==> config.mk <==
export PLATFORM = ihp-sg13g2
export DESIGN_NAME = mux_scan_seq
export DESIGN_NICKNAME = d
export VERILOG_FILES = /design/src/rtl/mux_scan_seq.sv
export SDC_FILE = /design/constraint.sdc
export NUM_CORES = 1
export LEC_CHECK = 0
export BUFFER_PORTS_ARGS = -buffer_cell sg13g2_buf_1
export CORE_UTILIZATION = 45
export CTS_CLUSTER_SIZE = 8
export DETAILED_ROUTE_END_ITERATION = 7
export PLACE_DENSITY = 0.67
export REMOVE_ABC_BUFFERS = 1
export SLEW_MARGIN = 5
export SYNTH_ARGS = -nofsm -noshare
export SYNTH_HDL_FRONTEND = slang
export SYNTH_SLANG_ARGS = --single-unit
==> constraint.sdc <==
create_clock -name clk -period 1.2 [get_ports clk]
set_input_delay 0.24 -clock clk [delete_from_list [all_inputs] [get_ports clk]]
set_output_delay 0.24 -clock clk [all_outputs]
set_load 0.01 [all_outputs]
==> src/rtl/mux_scan_seq.sv <==
// Scan sequencer for a 16:1 mux: steps sel, waits SETTLE_CYC cycles, samples mux_out.
// Optional back-to-back scanning is enabled by defining MUX_SCAN_CONT_EN (adds port cont).
module mux_scan_seq #(
  parameter int SEL_W      = 4,
  parameter int N_IN       = 16,
  parameter int SETTLE_CYC = 2
) (
  input  logic             clk,
  input  logic             rst_n,
  input  logic             start,
  input  logic             abort,
`ifdef MUX_SCAN_CONT_EN
  input  logic             cont,
`endif
  input  logic             mux_out,
  output logic [SEL_W-1:0] sel,
  output logic             bit_valid,
  output logic             bit_data,
  output logic [SEL_W-1:0] bit_idx,
  output logic [N_IN-1:0]  word,
  output logic             busy,
  output logic             done
);

  typedef enum logic [1:0] {IDLE, SETTLE, SAMPLE} state_t;

  localparam int                CNT_W    = 4;
  localparam logic [CNT_W-1:0] CNT_LAST = CNT_W'(SETTLE_CYC - 1);
  localparam logic [SEL_W-1:0] SEL_LAST = SEL_W'(N_IN - 1);

  state_t           state_reg, state_next;
  logic [CNT_W-1:0] cnt_reg, cnt_next;
  logic [SEL_W-1:0] sel_reg, sel_next;
  logic [SEL_W-1:0] bit_idx_reg, bit_idx_next;
  logic [N_IN-1:0]  word_reg, word_next;
  logic             bit_valid_reg, bit_valid_next;
  logic             bit_data_reg, bit_data_next;
  logic             busy_reg, busy_next;
  logic             done_reg, done_next;
  logic             word_clr, cap_en;
  logic             cont_i;
  logic             last_bit;

`ifdef MUX_SCAN_CONT_EN
  assign cont_i = cont;
`else
  assign cont_i = 1'b0;
`endif

  assign last_bit = (sel_reg == SEL_LAST);

  always_ff @(posedge clk or negedge rst_n) begin
    if (!rst_n) begin
      state_reg     <= IDLE;
      cnt_reg       <= '0;
      sel_reg       <= '0;
      bit_idx_reg   <= '0;
      word_reg      <= '0;
      bit_valid_reg <= 1'b0;
      bit_data_reg  <= 1'b0;
      busy_reg      <= 1'b0;
      done_reg      <= 1'b0;
    end else begin
      state_reg     <= state_next;
      cnt_reg       <= cnt_next;
      sel_reg       <= sel_next;
      bit_idx_reg   <= bit_idx_next;
      word_reg      <= word_next;
      bit_valid_reg <= bit_valid_next;
      bit_data_reg  <= bit_data_next;
      busy_reg      <= busy_next;
      done_reg      <= done_next;
    end
  end

  always_comb begin
    state_next = state_reg;
    case (state_reg)
      IDLE:    if (start && !abort) state_next = SETTLE;
      SETTLE:  if (abort) state_next = IDLE;
               else if (cnt_reg == CNT_LAST) state_next = SAMPLE;
      SAMPLE:  if (abort || (last_bit && !cont_i)) state_next = IDLE;
               else state_next = SETTLE;
      default: state_next = IDLE;
    endcase
  end

  always_comb begin
    cnt_next       = cnt_reg;
    sel_next       = sel_reg;
    bit_idx_next   = bit_idx_reg;
    bit_data_next  = bit_data_reg;
    bit_valid_next = 1'b0;
    busy_next      = busy_reg;
    done_next      = 1'b0;
    word_clr       = 1'b0;
    cap_en         = 1'b0;
    case (state_reg)
      IDLE: begin
        if (start && !abort) begin
          sel_next  = '0;
          cnt_next  = '0;
          busy_next = 1'b1;
          word_clr  = 1'b1;
        end
      end
      SETTLE: begin
        if (abort) begin
          sel_next  = '0;
          cnt_next  = '0;
          busy_next = 1'b0;
        end else begin
          cnt_next = cnt_reg + 1'b1;
        end
      end
      SAMPLE: begin
        // abort wins over the capture: the partial word is left untouched
        if (abort) begin
          sel_next  = '0;
          cnt_next  = '0;
          busy_next = 1'b0;
        end else begin
          cap_en         = 1'b1;
          bit_valid_next = 1'b1;
          bit_data_next  = mux_out;
          bit_idx_next   = sel_reg;
          cnt_next       = '0;
          if (!last_bit) begin
            sel_next = sel_reg + 1'b1;
          end else begin
            sel_next  = '0;
            done_next = 1'b1;
            if (cont_i) word_clr  = 1'b1;
            else        busy_next = 1'b0;
          end
        end
      end
      default: begin
        sel_next  = '0;
        cnt_next  = '0;
        busy_next = 1'b0;
      end
    endcase
  end

  // Per-bit word update; a restart clear takes precedence over the final capture
  for (genvar gi = 0; gi < N_IN; gi++) begin : g_word
    assign word_next[gi] = word_clr ? 1'b0 :
                           (cap_en && (sel_reg == SEL_W'(gi))) ? mux_out : word_reg[gi];
  end

  assign sel       = sel_reg;
  assign bit_valid = bit_valid_reg;
  assign bit_data  = bit_data_reg;
  assign bit_idx   = bit_idx_reg;
  assign word      = word_reg;
  assign busy      = busy_reg;
  assign done      = done_reg;

endmodule

Yosys cells after proc, flatten, opt, wreduce, memory -nomap -nowiden
Cells that the tools add are included.
{"block": "totals", "reg_bits": 34, "inputBits": 5, "word_cells": 146, "output_inout_bits": 28}
{"block": "classes", "bitwise": 1, "n_eq_ne": 22, "n_mux": 56, "add_sub_neg": 2, "n_reduce_logical": 41}
{"operator": "$mux W1", "n": 44}
{"operator": "$eq A4 B4 Y1 const B", "n": 8}
{"operator": "$reduce_bool A2 Y1", "n": 16}
{"operator": "$mux W4", "n": 5}
{"operator": "$logic_and A1 B1 Y1", "n": 17}
{"operator": "$eq A4 B3 Y1 const B", "n": 4}
{"operator": "$pmux W4 S3", "n": 1}
{"operator": "$add A4 B1 Y4 const B", "n": 2}
{"operator": "$eq A4 B1 Y1 const B", "n": 2}
{"operator": "$eq A4 B2 Y1 const B", "n": 2}
{"operator": "$pmux W4 S2", "n": 1}
{"operator": "$mux W2", "n": 3}
{"operator": "$ne A3 B3 Y1 const B", "n": 2}
{"operator": "$pmux W2 S3", "n": 1}
{"operator": "$reduce_and A2 Y1", "n": 3}
{"operator": "$logic_not A4 Y1", "n": 1}
{"operator": "$ne A2 B2 Y1 const B", "n": 2}
{"operator": "$pmux W1 S3", "n": 1}
{"operator": "$reduce_and A3 Y1", "n": 1}
{"operator": "$eq A2 B1 Y1 const B", "n": 1}
{"operator": "$eq A2 B2 Y1 const B", "n": 1}
{"operator": "$logic_not A2 Y1", "n": 1}
{"operator": "$logic_not A1 Y1", "n": 1}
{"operator": "$logic_or A1 B1 Y1", "n": 1}
{"operator": "$not A1 Y1", "n": 1}

Logic depth before layout (Yosys ltp)
Gate-level depths: netlist of the first run.
{"block": "logic_depth", "ltp_word": 5, "mapped_depth": 6}

Least setup slack after synthesis of the first run
No wires, ideal clock.
{"block": "synth_timing", "path_kind": "input -> register", "from": "in abort", "to": "reg word_reg[10] (netlist: word[10])", "t_arrival_ns": 0.826, "required_time_ns": 1.083, "n_path_buf": 1, "stages": 5, "setup_slack_ns": 0.258, "path_cell_list": "or2_1 -> buf_8 -> nor4_2 -> mux2_1 -> and2_1"}
{"block": "synth_via", "elab_chain_cells": 5, "elab_cells_between_ends": 9, "cone_classes": "mux: 5; reduce/logical: 4"}
{"item": "start, declared", "line_no": "11", "source": "input logic abort,"}
{"item": "$logic_not A1 Y1", "line_no": "100", "source": "if (start && !abort) begin"}
{"item": "$logic_and A1 B1 Y1", "line_no": "100"}
{"item": "$mux W1", "line_no": "100"}
{"item": "$mux W1"}
{"item": "$mux W1 or $reduce_bool A2 Y1 (tied branches)"}
{"item": "end signal, assigned", "line_no": "68", "source": "word_reg <= word_next;"}
{"item": "end, declared", "line_no": "35", "source": "logic [N_IN-1:0] word_reg, word_next;"}
Several ways; a longest one is shown, not always the timed one.
A chain may end at the register's enable or synchronous reset.

Worst setup path after layout of the first run
{"block": "layout_timing", "from": "reg state_reg[0]", "to": "reg word_reg[10] (netlist: word[10])"}
{"block": "layout_via", "elab_chain_cells": 4, "elab_cells_between_ends": 7, "cone_classes": "eq/ne: 1; mux: 3; reduce/logical: 3"}
{"item": "start, declared", "line_no": "31", "source": "state_t state_reg, state_next;"}
{"item": "start signal, assigned", "line_no": "64", "source": "state_reg <= state_next;"}
{"item": "$eq A2 B2 Y1", "line_no": "98", "source": "case (state_reg)"}
{"item": "$mux W1", "line_no": "98"}
{"item": "$logic_and A1 B1 Y1", "line_no": "149", "source": "(cap_en && (sel_reg == SEL_W'(gi))) ? mux_out : word_reg[gi];"}
{"item": "$reduce_bool A2 Y1 (no line)"}
Several ways; a longest one is shown, not always the timed one.

==> results of run 1 <==
-- critical path, delay by kind of cell (launching register included) --
family	cells	cell delay, ps
simple gates	3	430
flops	1	240
mux	1	190
buf+inv	1	110
-- cell families after synthesis --
| logic type | synth area share |
|---|---|
| compound gates | 0.1026 |
| buf+inv | 0.07880 |
| flops | 0.5204 |
| mux | 0.04592 |
| simple gates | 0.2523 |
-- synth_stat cells (all sizes together) --
cell type / count / area, µm²
dfrbpq: 34 / 1666
nand2: 23 / 170.6
o21ai: 21 / 190.5
buf: 12 / 225.0
nor3: 11 / 121.6
mux2: 8 / 147.0
nor4: 8 / 163.3
nand3: 7 / 63.50
nor2: 7 / 50.80
a21o: 6 / 76.20
and2: 6 / 54.43
inv: 5 / 27.22
a21oi: 4 / 36.29
nand2b: 4 / 41.73
nand3b: 4 / 50.80
or3: 3 / 38.10
nor2b: 2 / 18.14
or2: 2 / 19.96
a221oi: 1 / 14.52
a22oi: 1 / 10.85
or4: 1 / 14.52
-- path summary, 6_finish.rpt --
kind                       cells after the start         start      endpoint  slack, ps
hold reg to reg                                2       word[9]       word[9]        290
min in group asynchronous                      1         rst_n  state_reg[0]        310
setup reg to reg                               5  state_reg[0]      word[10]        120
max in group asynchronous                      2         rst_n    bit_idx[1]        570
setup / recovery                               5  state_reg[0]      word[10]        120
hold / removal                                 2       word[9]       word[9]        290
-- placed cells by master, fill, tap and decap left out, types with 2 or more instances in the layout --
cell type,synthesis,layout
nor4_2,7,7
mux2_1,7,7
nand3b_1,4,4
inv_1,5,11
nor3_2,3,3
buf_1,0,51
and2_1,6,6
a21o_1,6,6
dfrbpq_1,34,34
buf_4,4,11
nand3_1,7,7
nor3_1,8,8
nor2_1,7,7
nand2_1,22,22
o21ai_1,21,21
or3_1,3,3
nand2b_1,3,3
nor2b_1,2,2
a21oi_1,4,4
-- routing by layer --
layer	global-route usage	share of wire	up-vias	routed length [µm]
Metal1	-	-	731	-
Metal2	0.1571	0.57	659	3212
Metal3	0.08564	0.42	21	2355
Metal4	0	0.013	0	72
Metal5	0	0	-	0
-- power groups by stage --
stage          clock network, µW  registers (µW)  logic, µW
2_1_floorplan                  0            1860        265
3_3_place_gp                   0            1840        485
3_5_place_dp                   0            1850        498
4_1_cts                      583            1830        501
5_1_grt                      632            1850        557
6_report                     567            1830        495
-- per-stage QoR --
step,area (µm²),hold WS [ps],worst slack [ps],utilization
after floorplan,2976,285.6,75.28,-
after global placement,3407,280.8,58.66,0.5110
after detailed placement,3407,285.0,44.74,0.5110
after CTS,3571,296.9,127.6,0.5355
after global routing,3571,309.7,60.80,0.5355
final,3571,291.4,121.7,0.5355
-- area by class of cell --
type | count | area [µm²]
Fill cell | 392 | 3097
Sequential cell | 34 | 1666
Multi-Input combinational cell | 119 | 1283
Timing Repair Buffer | 55 | 431.8
Clock buffer | 9 | 130.6
Clock inverter | 6 | 32.66
Inverter | 5 | 27.22
==> metrics.txt, run 1 <==
gr ovfl total 0; RSZ-0062 raised after global routing no; TNS Setup 0 ps; Total Wirelength 5.639 mm; num rows 21; measured slew at the worst slew-check pin 287.9 ps; cell chain of the critical path or2_1 -> buf_8 -> nor4_2 -> mux2_1 -> and2_1; dpl cells 213; skew final 4.020 ps; part of the power in registers 0.633; Cell Area, Synth 3201 µm²; Yosys cell types 30; first-pass GRT wire length 8.992 mm; clock-pin slew on the worst setup and hold paths 40 ps; Starting Density 0.4800; Post-CTS Setup Inserts 0; Routed Antenna Nets 0; clock power share 0.196; non-filler cells, final 228; total die area 14240 µm²; max-fanout violation count 0; cts hold-fix bufs 0; Worst Path Max Fanout 8; hpwl dp 4.338 mm; Hold WC Path Type reg -> reg; WS Path Type reg -> reg; All-Layer GR Usage 0.05854; antenna diode count 0; max cap viols 0; Die X 119.3 µm; Vias 1411; syn avg cell area 18.83 µm²; DR vias/cell 6.189; Tmin final 1078 ps; root buffer cell buf_4; total I/O pin count 33; htree depth 3; cts bufs inserted 9; n_taps 0; leakage 0.2053 µW; Logic pwr share 0.171; register area share after synthesis 0.5204; # setup viols final 0; residual DRC count 0; WL/cell 24.73 µm; CP Launch Type register; largest net degree at the start of global routing 9; Max Clk Rate 0.9274 GHz; switching part of the total 0.2257; core area 6668 µm²; vias in the first global route 1409; crit-path max cell delay 240 ps; DRT Pass-1 Iters 4; Final Power 2893 µW; Worst EP arrival 1190 ps; max reg flops 16; Worst path slowest cell dfrbpq_1; clock latency on the worst-skew pair 220 ps; TritonCTS clock tree built; outcome complete, no violations; Final Hold Viols 0; share of cells above drive strength 1 0.1184; final net count 229; antenna violations before repair 0; relative slew slack 0.8852; Area growth syn-to-layout 11.56%; Worst EP required 1310 ps; I/O Buffers 32; clock sinks 34; Die Span Y 119.3 µm; Initial DRC Count 87; Final GP Congestion 0.4593; #FFs+latches synth 34; YS warnings 1; clock buffer depth 2; Worst Setup End Kind register; Pint 2240 µW; PwrDens 810.1 nW/µm²; final worst-path cycle share 0.8986; synthesized instance count 170; Slew Viols, Final 0; VDD IR-drop max 0.004527 V; cts repair resizes 0; switching power 652.9 µW
Note: power is estimated with default switching activity, not from simulation.
==> run 2, diff against run 1 <==
CORE_MARGIN = 17   (was not set)
==> run 2 against run 1 <==
  * Total power down 0.46%
  * Register-to-register slack about the same
  * Wire length down 1.0%
  * Sequential share of layout area down 0.095 points
  * Highest routed layer unchanged
==> metrics.txt, run 2 (synthesized netlist as in run 1, its figures left out) <==
part of the power in registers 0.637 (+0.004); Post-CTS Setup Inserts 0 (unchanged); Final GP Congestion 0.4591 (about the same); outcome complete, no violations; Die X 118.3 µm (-0.84%); relative slew slack 0.9033 (+0.01815); Hold WC Path Type in -> reg; total I/O pin count 33 (unchanged); WS Path Type reg -> reg; Initial DRC Count 89 (+2.3%); residual DRC count 0 (unchanged); Die Span Y 118.3 µm (-0.84%); RSZ-0062 raised after global routing no; # setup viols final 0 (unchanged); dpl cells 215 (+0.94%); max cap viols 0 (unchanged); Final Hold Viols 0 (unchanged); core area 6668 µm² (unchanged); Pint 2229 µW (-0.46%); gr ovfl total 0 (unchanged); hpwl dp 4.340 mm (about the same); DRT Pass-1 Iters 4 (unchanged); routed length on Metal3 2.304 mm (-2.2%); Area growth syn-to-layout 11.79%; Starting Density 0.4800 (unchanged); DR vias/cell 6.039 (-2.4%); Worst Setup End Kind register; switching part of the total 0.2257 (about the same); clock sinks 34 (unchanged); I/O Buffers 32 (unchanged); antenna violations before repair 0 (unchanged); most frequent cells in the layout 52 x buf_1, 34 x dfrbpq_1, 22 x nand2_1, 21 x o21ai_1, 12 x buf_4; wl on Metal2 3.118 mm (-2.9%); first-pass GRT wire length 9.180 mm (+2.1%); reg2reg setup slack 110 ps (about the same); max-fanout violation count 0 (unchanged); Total Wirelength 5.581 mm (-1.0%); total die area 14000 µm² (-1.7%); n_taps 0 (unchanged); Routed Antenna Nets 0 (unchanged); clock buffer depth 2 (unchanged); final worst-path cycle share 0.9056 (+0.007007); Hold EP word[13]; Vias 1389 (-1.6%); Min-Delay Startpoint mux_out; Worst R2R Start state_reg[0]; Worst EP required 1310 ps (about the same); vias in the first global route 1454 (+3.2%); VDD IR-drop max 0.003627 V (-20%); Max Clk Rate 0.9202 GHz (-0.77%); non-filler cells, final 230 (+0.88%); Worst EP arrival 1190 ps (about the same); Worst Path Max Fanout 7 (-1); antenna diode count 0 (unchanged); Logic pwr share 0.168 (-0.003); leakage 0.2032 µW (-1.0%); clock latency on the worst-skew pair 220 ps (about the same); max reg flops 16 (unchanged); switching power 650.0 µW (-0.44%); Metal4 routed WL 158 µm (+120%); Slew Viols, Final 0 (unchanged); measured slew at the worst slew-check pin 242.4 ps (-45.52 ps); WL/cell 24.27 µm (-1.9%); clock power share 0.195 (about the same); CP Launch Type register; commonest non-fill, non-tap cell in the layout buf_1; TNS Setup 0 ps (unchanged); htree depth 3 (unchanged); final net count 231 (+0.87%); Hold Path Depth 3 (+1); Tmin final 1087 ps (+8.409 ps); clock-pin slew on the worst setup and hold paths 40 ps (about the same); root buffer cell buf_4; r2r endpoint word[0]; worst r2r path cells 5 (unchanged); All-Layer GR Usage 0.05907 (+0.0005346); PwrDens 804.8 nW/µm² (-0.66%); cts hold-fix bufs 0 (unchanged); largest net degree at the start of global routing 9 (unchanged); share of cells above drive strength 1 0.1217 (+0.003318); TritonCTS clock tree built; cts bufs inserted 9 (unchanged); Core Util, Final 0.5366 (+0.001089); num rows 21 (unchanged); skew final 3.685 ps (-0.3348 ps); cts repair resizes 0 (unchanged)
run 2: stage by stage:
step                      hold slack (ps)  cell area [µm²]  power, µW  setup slack (ps)
final                               216.7             3578       2880             113.3
after global routing                219.4             3578       3022             35.18
after CTS                           209.8             3578       2905             117.9
after detailed placement            280.8             3415       2339             59.19
after global placement              280.5             3415       2318             97.68
after floorplan                     285.6             2976       2122             75.28
run 2: cell type report:
type / instances / area, µm²
sequential: 34 / 1666
fill: 405 / 3090
multi-input combinational: 119 / 1283
inverter: 5 / 27.22
clock inverter: 6 / 32.66
timing repair buffer: 57 / 439.1
clock buffer: 9 / 130.6
run 2: metal layers:
layer / vias up / track usage / share of wire
Metal2: 618 / 0.1623 / 0.56
Metal4: 0 / 0 / 0.028
Metal1: 742 / - / -
Metal5: - / 0 / 0
Metal3: 29 / 0.08374 / 0.41
run 2: worst max path at each step:
stage | startpoint | endpoint | slack [ps] | cells past startpoint
finish | state_reg[0] | word[0] | 110 | 5
global route | state_reg[0] | word[0] | 40 | 5
CTS | state_reg[0] | word[0] | 120 | 5
detailed placement | abort | word[0] | 60 | 6
global placement | abort | word[4] | 100 | 6
floorplan | abort | word[15] | 80 | 4
run 2: worst max-delay path, cell delays in order, from the launching register on:
cell and delay (ps):
dfrbpq_1 240, or2_1 180, buf_4 120, nor4_2 170
mux2_1 200, and2_1 80
run 2: power by group through the flow:
stage / clock network [µW] / registers [µW] / logic (µW)
after floorplan: 0 / 1860 / 265
after global placement: 0 / 1840 / 474
after detailed placement: 0 / 1850 / 489
after CTS: 578 / 1840 / 492
after global routing: 625 / 1850 / 547
final: 562 / 1830 / 483
==> run 3, diff against run 2 <==
REMOVE_ABC_BUFFERS = not set   (was 1)
==> run 3 against run 2 <==
  * First-iteration DRC count shrank 51%
  * Sequential power hardly changed
  * Global-route usage shrank 0.17 points
  * Clock skew rose by 2.6 ps
  * Wire length fell by 5.8%
  * Setup slack improved by 11 ps
  * Design area is 0.61% higher
  * Highest routed layer unchanged
  * Die area is the same
  * Sequential share of layout area decreased by 0.28 points
  * Non-clock buffer count up 1
==> metrics.txt, run 3 (synthesized netlist as in run 1, its figures left out) <==
outcome complete, no violations; n_taps 0 (unchanged); Final GP Congestion 0.4999 (+8.9%); WS Path Type reg -> reg; clock buffer depth 2 (unchanged); clock power share 0.198 (+0.003); gr ovfl total 0 (unchanged); num rows 21 (unchanged); measured slew at the worst slew-check pin 261.8 ps (+19.39 ps); worst r2r path cells 5 (unchanged); Metal3 Usage GRT 0.08656 (+0.002817); htree depth 3 (unchanged); leakage 0.2098 µW (+3.2%); Hold EP word[11]; switching power 648.2 µW (-0.28%); Pint 2236 µW (+0.29%); Min-Delay Startpoint mux_out; hpwl dp 4.182 mm (-3.7%); Hold WC Path Type in -> reg; CP Launch Type register; WL/cell 22.75 µm (-6.2%); Die Span Y 118.3 µm (unchanged); Worst EP arrival 1180 ps (about the same); final worst-path cycle share 0.8962 (-0.009332); Die X 118.3 µm (unchanged); All-Layer GR Usage 0.05739 (-0.001682); skew final 6.254 ps (+2.569 ps); Tmin final 1075 ps (-11.20 ps); GR Util Metal2 0.1509 (-0.01147); Worst Setup End Kind register; Initial DRC Count 44 (-51%); TritonCTS clock tree built; Post-CTS Setup Inserts 0 (unchanged); core area 6668 µm² (unchanged); Worst R2R Start state_reg[0]; Worst EP required 1310 ps (about the same); PwrDens 801.2 nW/µm² (-0.45%); Max Clk Rate 0.9298 GHz (+1.0%); Metal4 Resource Use GR 0 (unchanged); final net count 232 (+0.43%); share of cells above drive strength 1 0.1212 (-0.0005270); most frequent cells in the layout 53 x buf_1, 34 x dfrbpq_1, 22 x nand2_1, 21 x o21ai_1, 12 x buf_4; total I/O pin count 33 (unchanged); Vias 1385 (-0.29%); cts bufs inserted 9 (unchanged); vias in the first global route 1469 (+1.0%); reg2reg setup slack 120 ps (about the same); antenna diode count 0 (unchanged); I/O Buffers 32 (unchanged); relative slew slack 0.8956 (-0.007734); VDD IR-drop max 0.005729 V (+58%); Starting Density 0.4800 (unchanged); switching part of the total 0.2247 (-0.0009926); first-pass GRT wire length 8.812 mm (-4.0%); clock sinks 34 (unchanged); root buffer cell buf_4; r2r endpoint sel[1]; clock-pin slew on the worst setup and hold paths 40 ps (about the same); commonest non-fill, non-tap cell in the layout buf_1; Area growth syn-to-layout 12.47%; Routed Antenna Nets 0 (unchanged); antenna violations before repair 0 (unchanged); RSZ-0062 raised after global routing no; Final Power 2884 µW (+0.16%); Total Wirelength 5.256 mm (-5.8%); part of the power in registers 0.633 (-0.004); max cap viols 0 (unchanged); total die area 14000 µm² (unchanged); GR peak layer Metal2; # setup viols final 0 (unchanged); Worst Path Max Fanout 7 (unchanged); Slew Viols, Final 0 (unchanged); cts hold-fix bufs 0 (unchanged); TNS Setup 0 ps (unchanged); largest net degree at the start of global routing 9 (unchanged); Core Util, Final 0.5399 (+0.003265); cts repair resizes 0 (unchanged); max reg flops 16 (unchanged); Final Hold Viols 0 (unchanged); Logic pwr share 0.169 (about the same); residual DRC count 0 (unchanged); max-fanout violation count 0 (unchanged); clock latency on the worst-skew pair 230 ps (about the same); DR vias/cell 5.996 (-0.72%); Hold Path Depth 3 (unchanged); syn nets 175; DRT Pass-1 Iters 4 (unchanged)
==> run 3: changes by cell type in the layout (fill, tap and decap cells not counted) <==
| cell | previous run | this run |
|---|---|---|
| buf_2 | 2 | 1 |
| buf_1 | 52 | 53 |
| buf_8 | 0 | 1 |
==> run 3: how the worst max path moves through the flow <==
stage	start	to	slack, ps	cells past startpoint
2_1_floorplan	abort	word[10]	260	5
3_3_place_gp	abort	word[0]	70	6
3_5_place_dp	abort	sel[1]	20	6
4_1_cts	state_reg[0]	sel[1]	120	5
5_1_grt	state_reg[0]	sel[1]	4	5
6_report	state_reg[0]	sel[1]	120	5
==> run 3: power by group through the flow <==
| stage | Sequential [µW] | Combinational, µW | Clock [µW] |
|---|---|---|---|
| detailed placement | 1850 | 492 | 0 |
| global placement | 1840 | 479 | 0 |
| CTS | 1830 | 494 | 583 |
| floorplan | 1850 | 374 | 0 |
| global route | 1840 | 551 | 627 |
| finish | 1830 | 488 | 571 |
==> run 3: per-stage QoR <==
step / cells / hold WS (ps) / cell area (µm²) / setup slack (ps)
floorplan: 170 / 285.6 / 3201 / 257.7
CTS: 231 / 217.6 / 3600 / 124.7
detailed placement: 216 / 286.2 / 3436 / 18.97
global route: 231 / 213.6 / 3600 / 3.579
finish: 231 / 222.4 / 3600 / 124.5
global placement: 216 / 280.8 / 3436 / 74.04
==> run 3: final cells by class <==
type	count	area (µm²)
Multi-Input combinational cell	119	1283
Inverter	5	27.22
Clock buffer	9	130.6
Fill cell	365	3068
Timing Repair Buffer	58	460.9
Sequential cell	34	1666
Clock inverter	6	32.66
==> run 3: worst max-delay path, stage by stage (launching register included) <==
cell	delay, ps
dfrbpq_1	230
nor2_1	160
nand2_1	150
buf_1	160
o21ai_1	130
a21o_1	130
==> run 3: routing by layer <==
metal | wire, µm | share of wire
Metal3 | 2295 | 0.44
Metal4 | 77 | 0.015
Metal5 | 0 | 0
Metal2 | 2883 | 0.55
